===== config.mk =====
export PLATFORM = ihp-sg13g2
export DESIGN_NAME = interval_timer
export DESIGN_NICKNAME = d
export VERILOG_FILES = /design/src/rtl/interval_timer.sv
export SDC_FILE = /design/constraint.sdc
export NUM_CORES = 1
export LEC_CHECK = 0
export ABC_AREA = 1
export BUFFER_PORTS_ARGS = -buffer_cell sg13g2_buf_2
export CAP_MARGIN = 20
export CORE_AREA = 30 30 93 96
export CTS_BUF_LIST = sg13g2_buf_4 sg13g2_buf_8
export CTS_CLUSTER_SIZE = 8
export DETAILED_ROUTE_END_ITERATION = 12
export DIE_AREA = 0 0 123 126
export GPL_TIMING_DRIVEN = 0
export PLACE_DENSITY = 0.7
export SETUP_SLACK_MARGIN = 0.05
export SYNTH_ARGS = -nofsm -noshare
export SYNTH_HDL_FRONTEND = slang
export SYNTH_SLANG_ARGS = --single-unit

===== constraint.sdc =====
create_clock -name clk -period 0.82 [get_ports clk]
set_clock_uncertainty 0.1 [all_clocks]
set_input_delay 0.164 -clock clk [delete_from_list [all_inputs] [get_ports clk]]
set_output_delay 0.164 -clock clk [all_outputs]
set_load 0.05 [all_outputs]

===== src/rtl/interval_timer.sv =====
// interval_timer: programmable interval timer serving the traffic-light FSM.
// Holds the base, extended and yellow interval lengths. On a start pulse it
// counts down the selected interval, one second per CLK_DIV clock cycles, and
// then emits a one-cycle expired pulse.
module interval_timer #(
    parameter int         CLK_DIV  = 4,
    parameter logic [3:0] DEF_BASE = 4'd6,
    parameter logic [3:0] DEF_EXT  = 4'd3,
    parameter logic [3:0] DEF_YEL  = 4'd2
) (
    input  logic       clk,
    input  logic       Reset,
    input  logic       start_timer,
    input  logic [1:0] interval,
    input  logic       Prog_Sync,
    input  logic [1:0] Time_Param_Sel,
    input  logic [3:0] Time_Value,
    output logic       expired,
    output logic       busy,
    output logic [3:0] time_left
);

    localparam int              DIV_W    = (CLK_DIV > 1) ? $clog2(CLK_DIV) : 1;
    localparam logic [DIV_W-1:0] DIV_LAST = DIV_W'(CLK_DIV - 1);

    typedef enum logic {
        IDLE = 1'b0,
        RUN  = 1'b1
    } state_t;

    state_t           state;
    logic [3:0]       base_r;
    logic [3:0]       ext_r;
    logic [3:0]       yel_r;
    logic [DIV_W-1:0] div_cnt;
    logic             tick;
    logic [3:0]       load_value;

    // Interval registers: a zero write restores the default, select 11 is ignored.
    always_ff @(posedge clk or negedge Reset) begin
        if (!Reset) begin
            base_r <= DEF_BASE;
            ext_r  <= DEF_EXT;
            yel_r  <= DEF_YEL;
        end else if (Prog_Sync) begin
            case (Time_Param_Sel)
                2'b00:   base_r <= (Time_Value == 4'd0) ? DEF_BASE : Time_Value;
                2'b01:   ext_r  <= (Time_Value == 4'd0) ? DEF_EXT  : Time_Value;
                2'b10:   yel_r  <= (Time_Value == 4'd0) ? DEF_YEL  : Time_Value;
                default: ;
            endcase
        end
    end

    // Pick the length to load on start; code 11 falls back to the base interval.
    always_comb begin
        load_value = base_r;
        case (interval)
            2'b01:   load_value = ext_r;
            2'b10:   load_value = yel_r;
            default: load_value = base_r;
        endcase
    end

    assign busy = (state == RUN);
    assign tick = busy && (div_cnt == DIV_LAST);

    // Countdown FSM: a start always wins, even over the final tick of a run.
    always_ff @(posedge clk or negedge Reset) begin
        if (!Reset) begin
            state     <= IDLE;
            div_cnt   <= '0;
            time_left <= 4'd0;
            expired   <= 1'b0;
        end else begin
            expired <= 1'b0;
            if (start_timer) begin
                time_left <= load_value;
                div_cnt   <= '0;
                state     <= RUN;
            end else begin
                case (state)
                    IDLE: begin
                        div_cnt   <= '0;
                        time_left <= 4'd0;
                    end
                    RUN: begin
                        if (tick) begin
                            div_cnt <= '0;
                            if (time_left > 4'd1) begin
                                time_left <= time_left - 4'd1;
                            end else begin
                                time_left <= 4'd0;
                                expired   <= 1'b1;
                                state     <= IDLE;
                            end
                        end else begin
                            div_cnt <= div_cnt + 1'b1;
                        end
                    end
                endcase
            end
        end
    end

endmodule


# Word-level counts from Yosys, hierarchy flattened
# Index checks and enable logic that the tools add are counted.
[op_classes]
n_addsub = 2
order_cmp = 1
n_eq_ne = 6
n_mux = 19
bitwise_logic = 1
reduce_logical = 6
[op_table]
columns = ["op", "count"]
rows = [
  ["two-way mux 4 bit", 6],
  ["case mux 4 bit (2 select lines)", 2],
  ["two-way mux 1 bit", 8],
  ["== test 2 bit (second input constant)", 3],
  ["AND reduction 2 bit", 3],
  ["== test 2 x 1 -> 1 bit (second input constant)", 2],
  ["> comparator 4 x 1 -> 1 bit (second input constant)", 1],
  ["zero test 4 bit", 1],
  ["two-way mux 2 bit", 2],
  ["case mux 2 bit (2 select lines)", 1],
  ["subtractor 4 x 1 -> 4 bit (second input constant)", 1],
  ["inequality test 3 x 2 -> 1 bit (second input constant)", 1],
  ["adder 2 x 1 -> 2 bit (second input constant)", 1],
  ["zero test 2 bit", 1],
  ["logical AND 1 bit", 1],
  ["NOT 1 bit", 1],
]
[totals]
ff_bits = 20
inputBits = 12
output_inout_bits = 6

# Longest topological paths before layout
# Gate-level depths: netlist of run 1.
[logic_depth]
word_depth = 5
mapped_depth = 7
mapped_depth_nobuf = 7

# Least setup slack after synthesis of run 1
# OpenSTA, ideal clock, no wires.
[synth_path]
path_kind = "reg-to-reg"
startpoint = "register state (netlist: busy)"
endpoint = "register time_left[2]"
setup_time_ns = 0.116
t_arrival_ns = 0.704
required_ns = 0.604
slack_ns = -0.100
stages_incl_launch_ff = 7
path_buffers = 0
synth_period_minus_slack_ns = 0.920
path_cell_list = "dfrbpq_1 -> nand2_2 -> nor2_1 -> nand2_2 -> nor2_1 -> nor2_1 -> nand2_1"
[synth_between]
elab_chain_cells = 3
word_cells_on_any_way = 5
cone_classes = "eq/ne (1); mux (2); bitwise (1); reduce/logical (1)"
[synth_lines]
columns = ["element", "line", "rtl"]
rows = [
  ["start: declaration", "31", "state_t state;"],
  ["start signal: assignment", "71", "state <= IDLE;"],
  ["start signal: assignment", "80", "state <= RUN;"],
  ["start signal: assignment", "95", "state <= IDLE;"],
  ["NOT 1 bit", "82", "case (state)"],
  ["case mux 4 bit (2 select lines)", "82", ""],
  ["two-way mux 4 bit", "77", "if (start_timer) begin"],
  ["end signal: assignment", "78", "time_left <= load_value;"],
  ["end signal: assignment", "91", "time_left <= time_left - 4'd1;"],
  ["end: declaration", "20", "output logic [3:0] time_left"],
]
# Parallel ways exist; a longest one is shown, timed or not.
# A chain may end at the register's enable or synchronous reset.

# Worst setup path after layout of run 1
[layout_path]
startpoint = "register state (netlist: busy)"
endpoint = "register time_left[1]"
# Same word-level chain as after synthesis.

==> results.md, run 1 <==
* Worst r2r src: busy
* Largest net degree at the start of global routing at 9
* Most frequent cells in the layout: 27 x nand2_1, 16 x nor2_1, 16 x buf_2
* H-tree levels at 2
* Vert. Die Dim at about 130 um
* Rows at 17
* IO Port Bufs at 17
* Crit-path max cell delay at 0.21 ns
* Critical setup path kind: reg2reg
* Routed vias/inst at ~5.3
* CTS buffer count at 5
* Die W at 123 um
* Crit-path slowest cell: dfrbpq_2
* Standby leakage power at 122 nW
* Post-synth top area share at ~53%
* Critical Path RT at 0.79 ns
* Final Hold Viols at 0
* Startpoint type of the worst setup path: flop
* Clk root buf: buf_4
* Leading cell type in the layout, fill and taps excluded: nand2_1
* DP Wirelength at approximately 2500 um
* Worst-margin pin slew at 0.228 ns
* Core area at 4010 um2
* Reg2reg end: time_left[1]
* First-pass GRT wire length at 5190 um
* Detailed-route DRC error count at 0
* Layout Nets at between 150 and 200
* CP arrival at 0.79 ns
* Syn Std Cell Area at ~1800 um2
* Mapped Cells at ~120
* Synth Net Count at 133
* Ports at 18
* Synth cell types at 19
* RSZ-0062 raised after global routing: yes
* TritonCTS clock tree: built
* Area Overhead vs Synth at 26.1%
* Status: complete, no violations
* Slew Limit Fails at 0
* Worst-path clk slew at 0.04 ns
* R2R cell count at 6
* CP Capture Type: flop
* Setup Viol. Count Final at 0
* Ant. Diodes at 0
* Min Tclk post-route at around 0.82 ns
* Vias in the first global route at 860
* Ranking of synthesized cells by area: dfrbpq_1 53%, nand2_1 12%, nor2_1 7.9%
* Crit-path max FO at 4
* Design Power at about 2.6 mW
* Relative slew margins at 90.9%
* Initial antenna violation count at 0
* Syn_area_per_cell at 15.1 um2
* Global placer's final weighted congestion at 0.506
* Fmax achieved at 1220 MHz
* Total GRT Usage at 3.07%
* Grt total ovfl at 0
* Maximum clock insertion buffer count at 2
* Hold_buf cts at 0
* Routed wire per std cell at 21.4 um
* Layout fillers at 212
* Sum Neg Setup Slack at 0 ns
* Initial core utilization at a little under half
* Sequential area share after synthesis at 53.5%
* Tapcells at 0
* Maxcap violations at 0
* DR iter-0 viols at 31
* Hold Crit Class: in2async
* Sink Count at 20
* Total wire length at about 3400 um
* Routed vias at 859
* Worst-skew pair later-pin latency at 0.19 ns
* R2r setup slk at 0.0002 ns
* Power Dens Cells at 1120 nW/um2
* VDD IR max at 8610 uV
* Proportion of layout cells with a drive suffix above 1 at 29.8%
* Final Util at 57.6%
* Full die area at 15500 um2
* Critical-path cell list: nand2_2, nor2_2, nand2_2, nor2_1, nor2_1, nand2_1
* Largest area contributor in the netlist: dfrbpq_1
* Warnings, synthesis at 1
* Final cycle utilization of the critical path at 100%
* Final ANT Viol Nets at 0
* Max-fanout violation count at 0
* Drt pass-1 iters at 4
* Seq cells post-synth at 20
-- cells by family (layout without fill, tap and decap cells) --
kind of cell    after synthesis  count (layout)  share of synthesized area [%]
compound gates               12              12                           5.94
xor+xnor                      3               3                           2.38
buf+inv                      14              54                           5.25
flops                        20              20                           53.5
mux                           2               2                           1.98
simple gates                 70              70                           31.0
-- where the power goes --
group	switching (mW)	total (mW)	internal, mW
Sequential	0.0806	1.60	1.52
Combinational	0.280	0.545	0.265
Clock	0.212	0.447	0.235
-- worst max-delay path: cells and delay by family (launching register included) --
family	cells	cell delay (ns)
simple gates	6	0.40
flops	1	0.21
-- registers in the layout, indices dropped and copies added (netlist names) --
name,cells
yel_r,4
div_cnt,2
ext_r,4
expired,1
time_left,4
busy,1
base_r,4
-- layout make-up --
class	count	area, um2	area share [%]
flip-flops and latches	20	991	42.9
multi-input cells	87	789	34.1
repair buffers	32	347	15.0
inverters	12	78.0	3.38
clock buffers	5	72.6	3.14
plain buffers	2	18.1	0.785
clock inverters	3	16.3	0.706
-- stage by stage --
| stage | area [um2] | hold WS [ns] | setup slack (ns) | instances |
|---|---|---|---|---|
| finish | 2310 | 0.0612 | 0.000227 | 161 |
| global route | 2310 | 0.0581 | -0.0289 | 161 |
| CTS | 2240 | 0.0585 | 0.0121 | 155 |
| detailed placement | 2020 | 0.178 | -0.197 | 141 |
| global placement | 2000 | 0.171 | -0.0448 | 138 |
| floorplan | 1850 | 0.156 | 0.0163 | 121 |
-- routing by layer --
metal / wire, um / share of wire, % / GRT usage (%) / vias up
Metal1: - / - / - / 474
Metal3: 1480 / 43 / 4.91 / 18
Metal2: 1830 / 53 / 7.50 / 367
Metal4: 130 / 3.8 / 0.239 / 0
Metal5: 0 / 0 / 0 / -
-- how the worst max path moves through the flow --
stage | startpoint | endpoint | slack, ns | depth (start not counted)
2_1_floorplan | busy | time_left[2] | 0.02 | 6
3_3_place_gp | Prog_Sync | base_r[2] | -0.04 | 5
3_5_place_dp | Reset | busy | -0.20 | 3
4_1_cts | busy | time_left[0] | 0.01 | 6
5_1_grt | busy | time_left[1] | -0.03 | 6
6_report | busy | time_left[1] | 0.0002 | 6
-- synth_stat cells --
| cell | count |
|---|---|
| a21oi_1 | 4 |
| buf_2 | 2 |
| dfrbpq_1 | 20 |
| inv_1 | 9 |
| inv_2 | 1 |
| inv_4 | 2 |
| mux2_1 | 2 |
| nand2_1 | 30 |
| nand2_2 | 3 |
| nand2b_1 | 2 |
| nand3_1 | 2 |
| nand3b_1 | 3 |
| nor2_1 | 20 |
| nor2b_1 | 6 |
| nor3_1 | 3 |
| nor3_2 | 1 |
| o21ai_1 | 8 |
| xnor2_1 | 2 |
| xor2_1 | 1 |
-- timing repair --
action	CTS	global route
setup endpoints to repair	17	13
gates resized for setup	14	7
pin swaps	2	3
setup buffers	6	6
(Power assumes the default switching activity.)
==> run 2, diff against run 1 <==
--- a/config.mk
+++ b/config.mk
@@ -14,6 +14,7 @@
 export DETAILED_ROUTE_END_ITERATION = 12
 export DIE_AREA = 0 0 123 126
 export GPL_TIMING_DRIVEN = 0
+export HOLD_SLACK_MARGIN = 0.1
 export PLACE_DENSITY = 0.7
 export SETUP_SLACK_MARGIN = 0.05
 export SYNTH_ARGS = -nofsm -noshare
==> results.md, run 2 (synthesized netlist as in run 1, its figures left out) <==
* Fmax achieved at 1220 MHz (-0.15%)
* Final cycle utilization of the critical path at 100% (+0.15 points)
* Min Tclk post-route at 0.821 ns (+0.00122 ns)
* Most frequent cells in the layout: 27 x nand2_1, 16 x nor2_1, 16 x buf_2
* Routed wire per std cell at 21.4 um (+0.34%)
* Switching power at 573 uW (+0.22%)
* Critical Path RT at 0.79 ns (about the same)
* P_int at 2.02 mW (+0.12%)
* Initial core utilization at 45.7% (unchanged)
* Ports at 18 (unchanged)
* Final ANT Viol Nets at 0 (unchanged)
* Setup Viol. Count Final at 1 (+1)
* CP arrival at 0.79 ns (about the same)
* RSZ-0062 raised after global routing: yes
* Sink Count at 20 (unchanged)
* TritonCTS clock tree: built
* Proportion of layout cells with a drive suffix above 1 at 29.6% (-0.18 points)
* Critical-path cell list: nand2_2, nor2_2, nand2_2, nor2_1, nor2_1, nand2_1
* Routed vias at 860 (+0.12%)
* Slew Limit Fails at 0 (unchanged)
* VDD IR max at 8610 uV (about the same)
* Switch share at 22.1% (about the same)
* Die W at 123 um (unchanged)
* CTS buffer count at 5 (unchanged)
* Total wire length at 3470 um (+0.96%)
* Total GRT Usage at 3.08% (+0.0064 points)
* DP Wirelength at 2540 um (unchanged)
* Hold_buf cts at 1 (+1)
* H-tree levels at 2 (unchanged)
* Tapcells at 0 (unchanged)
* Worst-skew pair later-pin latency at 0.19 ns (about the same)
* Core area at 4010 um2 (unchanged)
* Combinational power share at 21.2% (about the same)
* Grt total ovfl at 0 (unchanged)
* Maxcap violations at 0 (unchanged)
* Standby leakage power at 120 nW (-0.97%)
* DR iter-0 viols at 19 (-39%)
* CP Capture Type: flop
* Max-fanout violation count at 0 (unchanged)
* Layout Nets at 173 (+0.58%)
* Hold Slack at 0.0902 ns (+0.0290 ns)
* Initial antenna violation count at 0 (unchanged)
* Largest net degree at the start of global routing at 9 (unchanged)
* Power Dens Cells at 1110 nW/um2 (-0.56%)
* Full die area at 15500 um2 (unchanged)
* First-pass GRT wire length at 5210 um (+0.40%)
* Vert. Die Dim at 126 um (unchanged)
* Worst setup path endpoint: time_left[1]
* Reg power frac at 61.6% (about the same)
* Status: finished with violations
* Worst-margin pin slew at 0.230 ns (+0.00110 ns)
* Setup WS post-layout at -0.000990 ns (-0.00122 ns)
* Maximum clock insertion buffer count at 2 (unchanged)
* Drt pass-1 iters at 6 (+2)
* Worst r2r src: busy
* Routed vias/inst at 5.31 (-0.50%)
* Leading cell type in the layout, fill and taps excluded: nand2_1
* Reg2reg end: time_left[1]
* Worst-path clk slew at 0.04 ns (about the same)
* Crit-path max cell delay at 0.21 ns (about the same)
* Placement Setup Slack at -0.197 ns (unchanged)
* Clk root buf: buf_4
* Relative slew margins at 90.8% (about the same)
* Ant. Diodes at 0 (unchanged)
* IO Port Bufs at 17 (unchanged)
* Global placer's final weighted congestion at 0.506 (unchanged)
* Hold path depth at 3
* Critical setup path kind: reg2reg
* R2r setup slk at -0.001 ns (about the same)
* Vias in the first global route at 866 (+0.70%)
* Crit-path slowest cell: dfrbpq_2
* Crit-path max FO at 4 (unchanged)
* Detailed-route DRC error count at 0 (unchanged)
* Startpoint type of the worst setup path: flop
* R2R cell count at 6 (unchanged)
* Area Overhead vs Synth at 27.0%
* Rows at 17 (unchanged)
* Clk network pwr share at 17.2% (about the same)
* Critical Path Start: busy
* Hold Crit Class: in2reg
* Failing checks: negative setup slack
* Final Hold Viols at 0 (unchanged)
[run 2: what timing repair did]
action | 4_1_cts | 5_1_grt
endpoints found under the hold margin | 7 | 5
setup buffers | 6 | 6
resized for setup | 14 | 7
cloned | 0 | 0
pin swaps | 2 | 3
endpoints found under the setup margin | 17 | 13
[run 2: area by class of cell]
cell class,count,area (um2)
fillers,213,1680
flip-flops and latches,20,991
multi-input cells,87,789
repair buffers,33,363
inverters,12,78.0
clock buffers,5,72.6
plain buffers,2,18.1
clock inverters,3,16.3
[run 2: how the worst min path moves through the flow]
stage                      from           end  slack, ns
floorplan                 Reset     base_r[0]       0.16
global placement     div_cnt[0]    div_cnt[0]       0.17
detailed placement   div_cnt[0]    div_cnt[0]       0.18
CTS                 start_timer  time_left[3]       0.09
global route        start_timer  time_left[3]       0.09
finish              start_timer  time_left[0]       0.09
[run 2: power groups by stage]
stage | clock [mW] | combinational, mW | sequential (mW)
after floorplan | 0 | 0.215 | 1.67
after global placement | 0 | 0.412 | 1.60
after detailed placement | 0 | 0.423 | 1.60
after CTS | 0.458 | 0.520 | 1.59
after global routing | 0.491 | 0.591 | 1.61
final | 0.447 | 0.549 | 1.60
[run 2: per-layer routing]
| metal | global-route usage (%) | vias up | wire (um) |
|---|---|---|---|
| Metal3 | 4.93 | 16 | 1490 |
| Metal2 | 7.50 | 368 | 1860 |
| Metal5 | 0 | - | 0 |
| Metal4 | 0.239 | 0 | 116 |
| Metal1 | - | 476 | - |
[run 2: worst max-delay path, delay by kind of cell, from the launching register on]
family / cells / cell delay [ns]
DFF: 1 / 0.21
and+or+nand+nor: 6 / 0.41
[run 2: through the flow]
stage / std cells / setup TNS, ns / area (um2) / power [mW] / utilization [%]
floorplan: 121 / 0 / 1850 / 1.88 / -
global placement: 138 / -0.146 / 2000 / 2.01 / 50.0
detailed placement: 141 / -2.15 / 2020 / 2.02 / 50.5
CTS: 156 / 0 / 2250 / 2.57 / 56.2
global route: 162 / -0.0849 / 2330 / 2.69 / 58.1
finish: 162 / -0.000990 / 2330 / 2.59 / 58.1
==> run 3, diff against run 2 <==
--- a/config.mk
+++ b/config.mk
@@ -8,11 +8,11 @@
 export ABC_AREA = 1
 export BUFFER_PORTS_ARGS = -buffer_cell sg13g2_buf_2
 export CAP_MARGIN = 20
-export CORE_AREA = 30 30 93 96
+export CORE_AREA = 25 25 88 91
 export CTS_BUF_LIST = sg13g2_buf_4 sg13g2_buf_8
 export CTS_CLUSTER_SIZE = 8
 export DETAILED_ROUTE_END_ITERATION = 12
-export DIE_AREA = 0 0 123 126
+export DIE_AREA = 0 0 113 116
 export GPL_TIMING_DRIVEN = 0
 export HOLD_SLACK_MARGIN = 0.1
 export PLACE_DENSITY = 0.7
==> results.md, run 3 (synthesized netlist as in run 1, its figures left out) <==
* Ports at 18 (unchanged)
* Final cycle utilization of the critical path at 99.1% (-1.0 points)
* Initial antenna violation count at 0 (unchanged)
* CTS buffer count at 5 (unchanged)
* Final ANT Viol Nets at 0 (unchanged)
* GR Layer Usage Metal3 at 6.19% (+1.3 points)
* Fmax achieved at 1230 MHz (+1.0%)
* Worst-skew pair later-pin latency at 0.19 ns (about the same)
* Hold_buf cts at 1 (unchanged)
* Sink Count at 20 (unchanged)
* IO Port Bufs at 17 (unchanged)
* Grt total ovfl at 0 (unchanged)
* Worst-margin pin slew at 0.242 ns (+0.0126 ns)
* Maxcap violations at 0 (unchanged)
* Vias in the first global route at 883 (+2.0%)
* Layout fillers at 227 (+6.6%)
* Global placer's final weighted congestion at 0.493 (-2.6%)
* Power Dens Cells at 1120 nW/um2 (+0.89%)
* Metal4 usage at 0% (-0.24 points)
* Clk root buf: buf_4
* CP Capture Type: primary output
* Startpoint type of the worst setup path: flop
* Crit-path max cell delay at 0.19 ns (-0.02 ns)
* Maximum clock insertion buffer count at 2 (unchanged)
* Hold Crit Class: in2reg
* Max-fanout violation count at 0 (unchanged)
* Initial core utilization at 45.7% (unchanged)
* Proportion of layout cells with a drive suffix above 1 at 28.0% (-1.6 points)
* Full die area at 13100 um2 (-15%)
* Final Util at 56.9% (-1.1 points)
* DP Wirelength at 2570 um (+0.99%)
* Routed wire per std cell at 20.5 um (-4.2%)
* Total wire length at 3220 um (-7.2%)
* Total GRT Usage at 3.84% (+0.76 points)
* Critical setup path kind: reg2out
* VDD IR max at 6680 uV (-22%)
* Crit-path slowest cell: dfrbpq_2
* Vert. Die Dim at 116 um (-7.9%)
* Tapcells at 0 (unchanged)
* Post-route cell area at 2280 um2 (-1.9%)
* Routed vias at 826 (-4.0%)
* Min Tclk post-route at 0.813 ns (-0.00840 ns)
* Leading cell type in the layout, fill and taps excluded: nand2_1
* Dpl cells at 141 (unchanged)
* Final Hold Viols at 0 (unchanged)
* Area Overhead vs Synth at 24.6%
* TritonCTS clock tree: built
* Crit-path max FO at 2 (-2)
* Rows at 17 (unchanged)
* Core area at 4010 um2 (unchanged)
* Die W at 113 um (-8.1%)
* First-pass GRT wire length at 5440 um (+4.4%)
* Standby leakage power at 122 nW (+1.1%)
* Layout Cells excl Fill at 157 (-3.1%)
* Detailed-route DRC error count at 0 (unchanged)
* Setup Viol. Count Final at 0 (-1)
* RSZ-0062 raised after global routing: yes
* DP Area at 2020 um2 (unchanged)
* Most frequent cells in the layout: 28 x nand2_1, 18 x nor2_1, 15 x buf_2
* Critical Path RT at 0.56 ns (-0.23 ns)
* Critical-path cell list: buf_2, buf_8
* GRT Max-Usage Layer: Metal2
* CP arrival at 0.55 ns (-0.24 ns)
* Drt pass-1 iters at 4 (-2)
* Routed vias/inst at 5.26 (-0.89%)
* Relative slew margins at 90.3% (-0.50 points)
* Metal2 Use GR at 9.46% (+2.0 points)
* DR iter-0 viols at 63 (+44)
* H-tree levels at 2 (unchanged)
* Slew Limit Fails at 0 (unchanged)
* Worst-path clk slew at 0.04 ns (about the same)
* Status: complete, no violations
* Layout Nets at 168 (-2.9%)
* Design Power at 2.56 mW (-1.1%)
* Largest net degree at the start of global routing at 9 (unchanged)
* Ant. Diodes at 0 (unchanged)
==> run 3: where the power goes <==
group | total, mW | internal [mW] | switching, mW
clock | 0.454 | 0.235 | 0.219
sequential | 1.60 | 1.52 | 0.0796
combinational | 0.513 | 0.252 | 0.261
total | 2.56 | 2.00 | 0.560
==> run 3: cell type report <==
class / count / area (um2) / area share [%]
buffer: 2 / 18.1 / 0.795
inverter: 12 / 78.0 / 3.42
clock buffer: 5 / 72.6 / 3.18
sequential: 20 / 992 / 43.5
multi-input combinational: 87 / 771 / 33.8
timing repair buffer: 28 / 334 / 14.6
clock inverter: 3 / 16.3 / 0.715
==> run 3: routing by layer <==
layer / vias up / wire length [um] / share of wire (%)
Metal2: 341 / 1740 / 54
Metal1: 470 / - / -
Metal3: 15 / 1400 / 43
Metal5: - / 0 / 0
Metal4: 0 / 86 / 2.7
==> run 3: stage by stage <==
step	setup TNS, ns	worst slack [ns]	hold WS (ns)
global placement	-0.166	-0.0449	0.171
finish	0	0.00740	0.0990
global route	-0.181	-0.0578	0.0936
detailed placement	-2.27	-0.207	0.179
floorplan	0	0.0163	0.156
CTS	0	0.00773	0.0862
==> run 3: critical path: cells and delay by family (launching register included) <==
family	cells	cell delay, ns
buffers and inverters	2	0.17
DFF	1	0.19
==> run 3: timing repair <==
item | 4_1_cts | 5_1_grt
endpoints found under the hold margin | 6 | 2
setup buffers | 4 | 4
pin swaps | 3 | 4
setup endpoints to repair | 17 | 11
resized for setup | 13 | 4
==> run 3: worst paths after layout <==
check / to / slack (ns) / cells past startpoint / from
max: busy / 0.007 / 2 / busy
min: time_left[2] / 0.1 / 3 / start_timer
max reg2reg: time_left[2] / 0.007 / 6 / div_cnt[0]
min reg2reg: yel_r[0] / 0.19 / 2 / yel_r[0]
max in group asynchronous: ext_r[2] / 0.14 / 3 / Reset
min in group asynchronous: base_r[0] / 0.28 / 2 / Reset
